`src/rtl/calculadora_pkg.sv`:
```
// Shared definitions for the 8-bit calculator and its input sequencer:
// opcode values, sequencer state encoding and opcode validation.
package calculadora_pkg;

    localparam logic [2:0] ZERAR    = 3'b000;
    localparam logic [2:0] MOSTRA_A = 3'b001;
    localparam logic [2:0] MOSTRA_B = 3'b010;
    localparam logic [2:0] SOMAR    = 3'b011;
    localparam logic [2:0] SUBTRAIR = 3'b100;
    localparam logic [2:0] COD_MAX  = 3'b100;

    typedef enum logic [2:0] {
        ESPERA_A,
        ESPERA_B,
        ESPERA_COD,
        CALCULA,
        RESULTADO
    } estado_t;

    // A byte is a legal opcode only if its upper bits are clear and it names a known operation.
    function automatic logic opcode_valido(input logic [7:0] b);
        return (b[7:3] == 5'd0) && (b[2:0] <= COD_MAX);
    endfunction

endpackage

```
`src/rtl/sequenciador_calculadora_if.sv`:
```
// Byte-stream handshake into the sequencer (A, B, opcode) plus the
// request to reuse the previous result as operand A.
interface sequenciador_calculadora_if;

    logic [7:0] dado_in;
    logic       dado_valido;
    logic       dado_pronto;
    logic       usar_ultimo;

    modport master (
        output dado_in,
        output dado_valido,
        output usar_ultimo,
        input  dado_pronto
    );

    modport slave (
        input  dado_in,
        input  dado_valido,
        input  usar_ultimo,
        output dado_pronto
    );

endinterface

```
`src/rtl/temporizador_inatividade.sv`:
```
// Idle-cycle counter: flags estouro on the idle cycle that would bring the
// count to TIMEOUT. TIMEOUT = 0 builds no counter at all.
module temporizador_inatividade #(
    parameter int TIMEOUT = 1000
) (
    input  logic clk,
    input  logic rst,
    input  logic contar,
    input  logic limpar,
    output logic estouro
);

    generate
        if (TIMEOUT > 0) begin : g_contador
            localparam int W = (TIMEOUT > 1) ? $clog2(TIMEOUT) : 1;

            logic [W-1:0] contagem;

            assign estouro = contar && (contagem == W'(TIMEOUT - 1));

            always_ff @(posedge clk or posedge rst) begin
                if (rst) begin
                    contagem <= '0;
                end else if (limpar || estouro) begin
                    contagem <= '0;
                end else if (contar) begin
                    contagem <= contagem + 1'b1;
                end
            end
        end else begin : g_sem_contador
            assign estouro = 1'b0;
        end
    endgenerate

endmodule

```
`src/rtl/sequenciador_calculadora.sv`:
```
// Collects A, B and opcode from a byte stream, drives them registered into
// the combinational calculator and captures its output one cycle later.
//
// state      | meaning
// ESPERA_A   | waiting for operand A (byte, or previous result via usar_ultimo)
// ESPERA_B   | waiting for operand B; idle timeout armed
// ESPERA_COD | waiting for opcode; idle timeout armed
// CALCULA    | calculator inputs settled; capture saida_calc at closing edge
// RESULTADO  | resultado_valido high for this cycle
module sequenciador_calculadora
    import calculadora_pkg::*;
#(
    parameter int TIMEOUT = 1000
) (
    input  logic                         clk,
    input  logic                         rst,
    sequenciador_calculadora_if.slave    fluxo,
    output logic [7:0]                   entrada_A,
    output logic [7:0]                   entrada_B,
    output logic [2:0]                   codigo,
    input  logic [7:0]                   saida_calc,
    output logic [7:0]                   resultado,
    output logic                         resultado_valido,
    output logic                         erro,
    output logic                         expirou
);

    estado_t estado, estado_prox;
    logic    pronto;
    logic    carrega_a_dado, carrega_a_ult, carrega_b, carrega_cod, captura;
    logic    contar, limpar, estouro;
    logic    erro_pend;

    assign fluxo.dado_pronto = pronto;

    // Idle only counts while waiting for B or opcode and nothing is offered.
    assign contar = ((estado == ESPERA_B) || (estado == ESPERA_COD)) && !fluxo.dado_valido;
    assign limpar = (estado_prox != estado);

    temporizador_inatividade #(.TIMEOUT(TIMEOUT)) u_temporizador (
        .clk     (clk),
        .rst     (rst),
        .contar  (contar),
        .limpar  (limpar),
        .estouro (estouro)
    );

    always_ff @(posedge clk or posedge rst) begin
        if (rst) begin
            estado <= ESPERA_A;
        end else begin
            estado <= estado_prox;
        end
    end

    always_comb begin
        estado_prox    = estado;
        pronto         = 1'b0;
        carrega_a_dado = 1'b0;
        carrega_a_ult  = 1'b0;
        carrega_b      = 1'b0;
        carrega_cod    = 1'b0;
        captura        = 1'b0;
        case (estado)
            ESPERA_A: begin
                pronto = ~fluxo.usar_ultimo;
                if (fluxo.usar_ultimo) begin
                    carrega_a_ult = 1'b1;
                    estado_prox   = ESPERA_B;
                end else if (fluxo.dado_valido) begin
                    carrega_a_dado = 1'b1;
                    estado_prox    = ESPERA_B;
                end
            end
            ESPERA_B: begin
                pronto = 1'b1;
                if (fluxo.dado_valido) begin
                    carrega_b   = 1'b1;
                    estado_prox = ESPERA_COD;
                end else if (estouro) begin
                    estado_prox = ESPERA_A;
                end
            end
            ESPERA_COD: begin
                pronto = 1'b1;
                if (fluxo.dado_valido) begin
                    carrega_cod = 1'b1;
                    estado_prox = CALCULA;
                end else if (estouro) begin
                    estado_prox = ESPERA_A;
                end
            end
            CALCULA: begin
                captura     = 1'b1;
                estado_prox = RESULTADO;
            end
            RESULTADO: begin
                estado_prox = ESPERA_A;
            end
            default: begin
                estado_prox = ESPERA_A;
            end
        endcase
    end

    always_ff @(posedge clk or posedge rst) begin
        if (rst) begin
            entrada_A        <= 8'h00;
            entrada_B        <= 8'h00;
            codigo           <= ZERAR;
            resultado        <= 8'h00;
            resultado_valido <= 1'b0;
            erro             <= 1'b0;
            erro_pend        <= 1'b0;
            expirou          <= 1'b0;
        end else begin
            if (carrega_a_ult) begin
                entrada_A <= resultado;
            end else if (carrega_a_dado) begin
                entrada_A <= fluxo.dado_in;
            end
            if (carrega_b) begin
                entrada_B <= fluxo.dado_in;
            end
            // An illegal opcode becomes ZERAR so the calculator output is a clean 0x00.
            if (carrega_cod) begin
                if (opcode_valido(fluxo.dado_in)) begin
                    codigo    <= fluxo.dado_in[2:0];
                    erro_pend <= 1'b0;
                end else begin
                    codigo    <= ZERAR;
                    erro_pend <= 1'b1;
                end
            end
            if (captura) begin
                resultado <= saida_calc;
                erro      <= erro_pend;
            end
            resultado_valido <= captura;
            expirou          <= estouro;
        end
    end

endmodule

```
`src/flat_wrapper.sv`:
```
// flat-port wrapper written by rule: the top's interface ports become plain ports
module sequenciador_calculadora_flat import calculadora_pkg::*;
#(
    parameter int TIMEOUT = 1000
)
  (clk, rst, entrada_A, entrada_B, codigo, saida_calc, resultado, resultado_valido, erro, expirou, fluxo_dado_in, fluxo_dado_valido, fluxo_usar_ultimo, fluxo_dado_pronto);
  sequenciador_calculadora_if fluxo_i ();
  input  logic clk;
  input  logic rst;
  output logic [7:0] entrada_A;
  output logic [7:0] entrada_B;
  output logic [2:0] codigo;
  input  logic [7:0] saida_calc;
  output logic [7:0] resultado;
  output logic resultado_valido;
  output logic erro;
  output logic expirou;
  input wire logic [$bits(fluxo_i.dado_in)-1:0] fluxo_dado_in;
  input wire logic [$bits(fluxo_i.dado_valido)-1:0] fluxo_dado_valido;
  input wire logic [$bits(fluxo_i.usar_ultimo)-1:0] fluxo_usar_ultimo;
  output wire logic [$bits(fluxo_i.dado_pronto)-1:0] fluxo_dado_pronto;
  assign fluxo_i.dado_in = fluxo_dado_in;
  assign fluxo_i.dado_valido = fluxo_dado_valido;
  assign fluxo_i.usar_ultimo = fluxo_usar_ultimo;
  assign fluxo_dado_pronto = fluxo_i.dado_pronto;
  sequenciador_calculadora #(.TIMEOUT(TIMEOUT)) u_core (.clk(clk), .rst(rst), .fluxo(fluxo_i), .entrada_A(entrada_A), .entrada_B(entrada_B), .codigo(codigo), .saida_calc(saida_calc), .resultado(resultado), .resultado_valido(resultado_valido), .erro(erro), .expirou(expirou));
endmodule
```
`config.mk`:
```
export PLATFORM = ihp-sg13g2
export DESIGN_NAME = sequenciador_calculadora_flat
export DESIGN_NICKNAME = d
export VERILOG_FILES = /design/src/rtl/calculadora_pkg.sv /design/src/rtl/sequenciador_calculadora_if.sv /design/src/rtl/temporizador_inatividade.sv /design/src/rtl/sequenciador_calculadora.sv /design/src/flat_wrapper.sv
export SDC_FILE = /design/constraint.sdc
export NUM_CORES = 1
export LEC_CHECK = 0
export ABC_AREA = 0
export BUFFER_PORTS_ARGS = -buffer_cell sg13g2_buf_2
export CAP_MARGIN = 5
export CORE_UTILIZATION = 55
export CTS_BUF_LIST = sg13g2_buf_8
export CTS_CLUSTER_DIAMETER = 30
export CTS_CLUSTER_SIZE = 8
export DETAILED_ROUTE_END_ITERATION = 7
export PLACE_DENSITY = 0.83
export RECOVER_POWER = 50
export SLEW_MARGIN = 20
export SYNTH_ARGS = -nofsm -noshare
export SYNTH_HDL_FRONTEND = slang
export SYNTH_SLANG_ARGS = --single-unit
```
`constraint.sdc`:
```
create_clock -name clk -period 2.1 [get_ports clk]
set_input_delay 0.21 -clock clk [delete_from_list [all_inputs] [get_ports clk]]
set_output_delay 0.21 -clock clk [all_outputs]
set_load 0.1 [all_outputs]
```
==> impl_metrics.py, run 1 <==
metrics = {
    "status": {
        "status": "finished, final reports clean",
    },
    "detailed_routing": {
        "dr.first_iter.drc_count": 87,
        "avgViaCountPerCell": 5.94,
        "firstDrtPassIters": 4,
        "ant_nets": 0,
        "wl_mm": 6.35,
        "wire_per_inst_um": 24.2,
        "vias": 1561,
        "drc": 0,
    },
    "worst_setup_path": {
        "cp_num_buf_inv": 1,
        "crit_start": "u_core.estado[2]",
        "setup.worst_path.class": "register to register",
        "critical_path.top_delay_family": "simple AND/OR/NAND/NOR gates",
        "end_kind": "register",
        "max_stage_delay_ns": 0.31,
        "worstSetupStartpointType": "register",
        "arrival_ns": 1.27,
        "path_max_fanout": 8,
        "slowest_stage": "or4_1",
        "r2r_start": "u_core.estado[2]",
        "cp_data_required_time_ns": 2.13,
        "cp_cell_sequence": "buf_1 -> nor2_1 -> nand3_1 -> or4_1 -> o21ai_1",
    },
    "sta": {
        "final.setup.tns_ns": 0,
        "finClkSkew_ns": 0.00288,
        "fmax_mhz": 811,
        "max-slew-margin-rel_pct": 82.9,
        "drv_fanout": 0,
        "rsz0062_at_grt": "false",
        "worst-slew-pin-transition_ns": 0.428,
        "maxSlewViolCount": 0,
        "post-route-min-period_ns": 1.23,
        "finalCritPeriodShare_pct": 58.7,
        "final_hold_viol_count": 0,
        "setup_violations": 0,
    },
    "clock_network": {
        "clk_pin_slew_ns": 0.03,
        "cts_setup_buffers": 0,
        "clkLatencyLatePin_ns": 0.17,
        "hold_buffers": 0,
        "clk_path_buf_depth": 2,
        "clock-root-buffer": "buf_8",
        "clock_sinks": 43,
        "cts_resized": 0,
        "cts_tree": "done",
        "numCtsBuffers": 9,
        "h-tree-depth": 3,
    },
    "min_path": {
        "hp-class": "input pin to register",
        "hold_start": "saida_calc[2]",
    },
    "synthesis": {
        "syn_area_mm2": 0.00373,
        "syn_inst": 194,
        "ys_warn_count": 1,
        "synth_cell_types": 26,
        "syn_nets": 214,
        "ys_seq_area_share_pct": 56.5,
        "synth_area_leaders": "dfrbpq_1, mux2_1, o21ai_1",
        "yosysTopAreaCell": "dfrbpq_1",
        "netlist.area_leader.share_pct": 56.5,
        "avgSynthCellArea_um2": 19.2,
        "ys_ff_latch": 43,
        "synth_common_cells": "dfrbpq_1, o21ai_1, mux2_1, nand2_1",
        "yosysMostFrequentCell": "dfrbpq_1",
        "ys.flop_type": "dfrbpq_1",
    },
    "die": {
        "io_pins": 51,
        "initial_core_util_pct": 57.6,
        "rows": 21,
        "die_h_um": 117,
        "die_x_um": 117,
        "die-area_mm2": 0.0138,
        "core_area_mm2": 0.00648,
        "taps": 0,
    },
    "finish": {
        "area_delta_synth_final_pct": 17.1,
        "final_nets": 280,
        "final_area_mm2": 0.00437,
        "multiInputGateArea_mm2": 0.00142,
        "drive_gt1_share_pct": 14.1,
        "insertedDiodeCount": 0,
        "num-fill-cells": 315,
        "fin_util_pct": 67.4,
        "fin_cells": 263,
        "seq_area_mm2": 0.00211,
    },
    "grt": {
        "first_global_vias": 1639,
        "grt_first_pass_wirelength_mm": 9.99,
        "grt-ovfl-total": 0,
        "grt_antenna_before_repair": 0,
        "grt_max_degree": 9,
        "track_usage_pct": 6.60,
    },
    "pwr": {
        "p_per_area_mw_per_mm2": 835,
        "vdd.ir_drop.worst_mv": 9.35,
        "report.power.total_mw": 3.65,
        "p_leak_nw": 158,
    },
    "run": {
        "max_cap_violations": 0,
    },
    "place": {
        "place_area_mm2": 0.00417,
        "portBuffers": 50,
        "place.gp.congestion": 0.510,
        "dpl.cell_count": 249,
        "dpl.hpwl_mm": 5.17,
    },
}
## per-stage QoR
stage / setup slack, ns / hold slack (ns)
after floorplan: 0.691 / 0.297
after global placement: 0.906 / 0.273
after detailed placement: 0.877 / 0.277
after CTS: 0.857 / 0.225
after global routing: 0.760 / 0.224
final: 0.867 / 0.232
## cell type report
cell class | count | share of cell area (%)
multi-input combinational | 128 | 32.6
inverter | 10 | 1.25
clock inverter | 5 | 0.623
timing repair buffer | 68 | 12.4
clock buffer | 9 | 4.86
sequential | 43 | 48.3
## power by group
part / internal [mW] / switching (mW)
combinational: 0.351 / 1.18
sequential: 1.49 / 0.101
clock: 0.322 / 0.204
## registers in the layout, summed over array words and instances, names as in the netlist
signal,flops
u_core.resultado,8
u_core.codigo,3
u_core.entrada_A,8
u_core.entrada_B,8
u_core.estado,3
u_core.u_temporizador.g_contador.contagem,10
u_core.erro_pend,1
u_core.erro,1
u_core.expirou,1
## worst register-to-register path, stage by stage (launching register included)
cell,delay (ns)
dfrbpq_1,0.20
buf_1,0.14
nor2_1,0.08
nand3_1,0.24
or4_1,0.31
o21ai_1,0.12
## path summary, 6_finish.rpt
| check | slack (ns) | endpoint | cells past startpoint |
|---|---|---|---|
| max | 0.87 | u_core.codigo[1] | 5 |
| min | 0.23 | u_core.resultado[2] | 2 |
| max reg2reg | 0.87 | u_core.codigo[1] | 5 |
| min reg2reg | 0.28 | u_core.entrada_A[1] | 2 |
| max in group asynchronous | 1.26 | u_core.erro_pend | 4 |
| min in group asynchronous | 0.31 | u_core.u_temporizador.g_contador.contagem[1] | 2 |
## placed cells by master (no fill, tap or decap)
cell | Yosys | routed
nand3b_1 | 1 | 1
and2_1 | 4 | 4
nand2_1 | 15 | 15
nand3_1 | 2 | 2
buf_2 | 1 | 26
mux2_1 | 19 | 19
or4_1 | 3 | 3
nand2b_2 | 1 | 1
a21oi_1 | 1 | 1
o21ai_1 | 26 | 26
nand4_1 | 2 | 2
nand2b_1 | 11 | 11
buf_8 | 2 | 9
nor4_2 | 1 | 1
dfrbpq_1 | 43 | 43
or3_1 | 7 | 7
buf_1 | 8 | 42
nor4_1 | 2 | 2
a221oi_1 | 5 | 5
inv_1 | 10 | 15
or2_1 | 3 | 3
nor2_1 | 7 | 7
nor2b_1 | 1 | 1
xnor2_1 | 6 | 6
nor3_1 | 11 | 11
## metal layers
| layer | share of wire (%) | wire, um | GRT usage, % | up-vias |
|---|---|---|---|---|
| Metal1 | - | - | - | 838 |
| Metal2 | 53 | 3360 | 16.1 | 701 |
| Metal3 | 46 | 2910 | 10.9 | 22 |
| Metal4 | 1.4 | 89 | 0 | 0 |
| Metal5 | 0 | 0 | 0 | - |
## cells by family after synthesis
family          Yosys count  synth area share, %
compound gates           32                 8.52
flops                    43                 56.5
buf+inv                  23                 5.30
simple gates             71                 18.1
mux                      19                 9.25
xor+xnor                  6                 2.34
(Power assumes the default switching activity.)
==> run 2, diff against run 1 <==
CORE_UTILIZATION = 50   (was 55)
PLACE_DENSITY = 0.79   (was 0.83)
clock period = 1 ns   (was 2.1 ns; I/O delays follow)
==> impl_metrics.py, run 2 (synthesis gave the netlist of run 1 again) <==
metrics = {
    "status": {
        "status": "complete, but fails checks",
        "violations": "setup timing",
    },
    "worst_setup_path": {
        "worstSetupStartpointType": "register",
        "end_kind": "primary output",
        "arrival_ns": 0.94,
        "path_max_fanout": 7,
        "setup.worst_path.class": "register to primary output",
        "cp_data_required_time_ns": 0.90,
    },
    "sta": {
        "finClkSkew_ns": 0.00492,
        "worst-slew-pin-transition_ns": 0.425,
        "maxSlewViolCount": 0,
        "drv_fanout": 0,
        "final_hold_viol_count": 0,
        "fmax_mhz": 959,
        "post-route-min-period_ns": 1.04,
        "max-slew-margin-rel_pct": 83.1,
        "setup_violations": 2,
        "finalCritPeriodShare_pct": 104,
        "worst_slack_ns": -0.0427,
        "rsz0062_at_grt": "true",
        "final.setup.tns_ns": -0.0592,
        "hold_ws_ns": 0.119,
    },
    "place": {
        "dpl.cell_count": 269,
        "place.gp.congestion": 0.479,
        "dpl.hpwl_mm": 5.59,
        "portBuffers": 50,
    },
    "clock_network": {
        "h-tree-depth": 3,
        "hold_buffers": 0,
        "clk_path_buf_depth": 2,
        "numCtsBuffers": 9,
        "cts_tree": "done",
        "clk_pin_slew_ns": 0.03,
        "clkLatencyLatePin_ns": 0.17,
        "clock-root-buffer": "buf_8",
        "clock_sinks": 43,
    },
    "die": {
        "io_pins": 51,
        "rows": 22,
        "die-area_mm2": 0.0147,
        "core_area_mm2": 0.00715,
        "initial_core_util_pct": 52.2,
        "die_h_um": 121,
        "die_x_um": 121,
        "taps": 0,
    },
    "detailed_routing": {
        "wire_per_inst_um": 24.7,
        "vias": 1703,
        "firstDrtPassIters": 4,
        "wl_mm": 7.21,
        "routed-wl-metal3_mm": 3.14,
        "avgViaCountPerCell": 5.83,
        "drc": 0,
        "wl_metal2_mm": 3.85,
        "dr.first_iter.drc_count": 80,
        "ant_nets": 0,
        "metal4_length_um": 223,
    },
    "finish": {
        "final_nets": 307,
        "final_common_cell": "buf_2",
        "fin_util_pct": 66.1,
        "area_delta_synth_final_pct": 26.6,
        "largest-register": "u_core.u_temporizador.g_contador.contagem",
        "num-fill-cells": 343,
        "insertedDiodeCount": 0,
        "mostFrequentLayoutCells": "buf_2, buf_1, dfrbpq_1",
        "fin_cells": 292,
        "drive_gt1_share_pct": 27.7,
        "largest_register_ff_count": 10,
    },
    "run": {
        "max_cap_violations": 0,
    },
    "grt": {
        "grt_first_pass_wirelength_mm": 11.3,
        "first_global_vias": 1791,
        "grt-ovfl-total": 0,
        "track_usage_pct": 7.14,
        "grt_max_degree": 9,
        "grt_antenna_before_repair": 0,
    },
    "pwr": {
        "report.power.total_mw": 8.01,
        "vdd.ir_drop.worst_mv": 20.7,
        "p_per_area_mw_per_mm2": 1700,
        "p_leak_nw": 182,
    },
    "min_path": {
        "hp-class": "input pin to register",
    },
}
[run 2: changes by cell type in the layout (fill, tap and decap cells not counted), sizes merged]
cell  delta
inv      +2
buf     +27
[run 2: worst max-delay path, cell delays in order, from the launching register on]
cell	delay, ns
dfrbpq_2	0.20
buf_8	0.08
nand2b_1	0.09
o21ai_1	0.18
nor2_2	0.09
buf_8	0.12
[run 2: final timing paths]
| path | cells past startpoint | to | startpoint | slack, ns |
|---|---|---|---|---|
| max | 5 | fluxo_dado_pronto | u_core.estado[0] | -0.04 |
| min | 2 | u_core.resultado[4] | saida_calc[4] | 0.12 |
| max reg2reg | 4 | u_core.u_temporizador.g_contador.contagem[9] | u_core.estado[1] | -0.02 |
| min reg2reg | 2 | u_core.entrada_A[4] | u_core.entrada_A[4] | 0.28 |
| max in group asynchronous | 4 | u_core.codigo[2] | rst | 0.27 |
| min in group asynchronous | 2 | u_core.estado[1] | rst | 0.25 |
[run 2: through the flow]
stage	setup WS (ns)	area, um2
final	-0.0427	4720
after global routing	-0.0690	4720
after CTS	-0.00315	4670
after detailed placement	-0.0532	4380
after global placement	0.00722	4380
after floorplan	-0.173	3810
[run 2: power breakdown]
group          internal [mW]  switching, mW
clock                  0.682          0.455
sequential              3.14          0.226
combinational          0.977           2.53
total                   4.80           3.21
[run 2: area by class of cell]
cell class	count	area [um2]	share of cell area (%)
Multi-Input combinational cell	128	1460	31.0
Sequential cell	43	2120	44.8
Clock buffer	9	212	4.50
Timing Repair Buffer	95	838	17.8
Clock inverter	7	38.1	0.807
Inverter	10	54.4	1.15
[run 2: repair_timing]
item / 4_1_cts / 5_1_grt
setup buffers: 2 / 6
endpoints found under the setup margin: 10 / 32
resized for setup: 7 / 13
pin swaps: 3 / 14
[run 2: per-layer routing]
metal | share of wire (%) | vias to the layer above | track usage, %
Metal5 | 0 | - | 0
Metal3 | 44 | 41 | 10.8
Metal2 | 53 | 761 | 18.7
Metal4 | 3.1 | 0 | 0
Metal1 | - | 901 | -
==> run 3, diff against run 2 <==
ABC_CLOCK_PERIOD_IN_PS = 1000   (was not set)
CORE_UTILIZATION = 45   (was 50)
PLACE_DENSITY = 0.72   (was 0.79)
==> impl_metrics.py, run 3 (synthesis gave the netlist of run 1 again) <==
metrics = {
    "die": {
        "rows": 23,
        "die_x_um": 126,
        "initial_core_util_pct": 47.3,
        "taps": 0,
        "die-area_mm2": 0.0159,
        "io_pins": 51,
        "core_area_mm2": 0.00789,
        "die_h_um": 126,
    },
    "detailed_routing": {
        "top_layer_used": "Metal4",
        "avgViaCountPerCell": 5.73,
        "wl_mm": 7.01,
        "wl_metal2_mm": 3.72,
        "wire_per_inst_um": 24.3,
        "drc": 0,
        "firstDrtPassIters": 4,
        "routed-wl-metal3_mm": 3.19,
        "dr.first_iter.drc_count": 121,
        "ant_nets": 0,
        "metal4_length_um": 100,
        "vias": 1650,
    },
    "worst_setup_path": {
        "arrival_ns": 1.02,
        "r2r_end": "u_core.u_temporizador.g_contador.contagem[6]",
        "worst_path_most_repeated_cell": "or3_1",
        "rrSetupSlack_ns": 0.01,
        "max_stage_delay_ns": 0.20,
        "worstSetupStartpointType": "register",
        "slowest_stage": "or3_1",
        "crit_end": "u_core.u_temporizador.g_contador.contagem[6]",
        "critical_path.top_delay_family": "simple AND/OR/NAND/NOR gates",
        "path_max_fanout": 6,
        "r2r_start": "u_core.estado[0]",
        "setup.worst_path.class": "register to register",
        "end_kind": "register",
        "r2r_cells": 5,
        "cp_num_buf_inv": 1,
        "crit_start": "u_core.estado[0]",
        "cp_data_required_time_ns": 1.03,
        "cp_cell_sequence": "xnor2_1 -> or3_1 -> buf_1 -> or3_1 -> a221oi_1",
        "cp.depth": 5,
    },
    "finish": {
        "mostFrequentLayoutCells": "buf_2, dfrbpq_1, buf_1",
        "final_nets": 305,
        "largest_register_ff_count": 10,
        "area_delta_synth_final_pct": 27.3,
        "insertedDiodeCount": 0,
        "fin_util_pct": 60.2,
        "drive_gt1_share_pct": 29.2,
        "final_common_cell": "buf_2",
        "largest-register": "u_core.u_temporizador.g_contador.contagem",
        "final_area_mm2": 0.00474,
    },
    "run": {
        "max_cap_violations": 0,
    },
    "sta": {
        "drv_fanout": 0,
        "final.setup.tns_ns": 0,
        "final_hold_viol_count": 0,
        "finClkSkew_ns": 0.00334,
        "max-slew-margin-rel_pct": 83.2,
        "rsz0062_at_grt": "true",
        "maxSlewViolCount": 0,
        "finalCritPeriodShare_pct": 98.9,
        "post-route-min-period_ns": 0.989,
        "fmax_mhz": 1010,
        "worst-slew-pin-transition_ns": 0.422,
        "setup_violations": 0,
    },
    "grt": {
        "grt_antenna_before_repair": 0,
        "track_usage_pct": 6.35,
        "grt_first_pass_wirelength_mm": 11.0,
        "grt_max_degree": 9,
        "first_global_vias": 1750,
        "grt-ovfl-total": 0,
    },
    "pwr": {
        "switchingPower_mw": 3.20,
        "p_leak_nw": 225,
        "intPower_mw": 4.82,
        "p_per_area_mw_per_mm2": 1690,
        "p_seq_share_pct": 41.8,
        "switching_share_pct": 39.9,
        "combPwrFrac_pct": 44.4,
        "clkPwrFrac_pct": 13.8,
        "vdd.ir_drop.worst_mv": 15.8,
    },
    "place": {
        "dpl.hpwl_mm": 5.47,
        "place_area_mm2": 0.00442,
        "place.gp.congestion": 0.482,
        "portBuffers": 50,
    },
    "min_path": {
        "hp-class": "input pin to register",
        "hold_start": "saida_calc[7]",
    },
    "clock_network": {
        "clk_path_buf_depth": 2,
        "clock_sinks": 43,
        "clock-root-buffer": "buf_8",
        "clk_pin_slew_ns": 0.03,
        "numCtsBuffers": 9,
        "cts_tree": "done",
        "h-tree-depth": 3,
        "clkLatencyLatePin_ns": 0.17,
        "hold_buffers": 0,
    },
    "status": {
        "status": "finished, final reports clean",
    },
}
run 3: cell count changes in the layout (fill, tap and decap cells not counted), sizes merged:
cell,previous run,this run
buf,104,102
inv,17,15
run 3: worst min-delay path by stage:
stage / end / slack [ns] / cells past startpoint
floorplan: u_core.codigo[0] / 0.21 / 2
global placement: u_core.entrada_A[5] / 0.28 / 2
detailed placement: u_core.codigo[0] / 0.27 / 2
CTS: u_core.resultado[6] / 0.11 / 2
global route: u_core.resultado[1] / 0.11 / 2
finish: u_core.resultado[7] / 0.12 / 2
run 3: area by class of cell:
type,count,area [um2]
Clock buffer,9,212
Multi-Input combinational cell,128,1480
Sequential cell,43,2120
Clock inverter,5,27.2
Inverter,10,54.4
Fill cell,420,3140
Timing Repair Buffer,93,856
run 3: repair_timing:
item | in CTS | in global routing
setup buffers | 1 | 2
pin swaps | 1 | 6
resized for setup | 7 | 17
endpoints found under the setup margin | 11 | 43
run 3: layer usage:
metal   GRT usage (%)  up-vias
Metal2           16.2      732
Metal3           9.90       29
Metal1              -      889
Metal4          0.120        0
Metal5              0        -
run 3: power by group through the flow:
stage / Clock (mW) / Sequential (mW) / Combinational [mW]
after floorplan: 0 / 5.04 / 1.11
after global placement: 0 / 3.36 / 3.43
after detailed placement: 0 / 3.38 / 3.45
after CTS: 1.13 / 3.36 / 3.53
after global routing: 1.20 / 3.41 / 3.74
final: 1.11 / 3.35 / 3.56
run 3: stage by stage:
| step | cells | worst slack (ns) | power, mW | hold slack, ns |
|---|---|---|---|---|
| 4_1_cts | 286 | -0.00500 | 8.02 | 0.113 |
| 6_report | 288 | 0.0114 | 8.02 | 0.120 |
| 3_3_place_gp | 271 | 0.0114 | 6.79 | 0.275 |
| 3_5_place_dp | 271 | -0.0128 | 6.84 | 0.275 |
| 2_1_floorplan | 194 | -0.173 | 6.15 | 0.211 |
| 5_1_grt | 288 | -0.0626 | 8.36 | 0.112 |
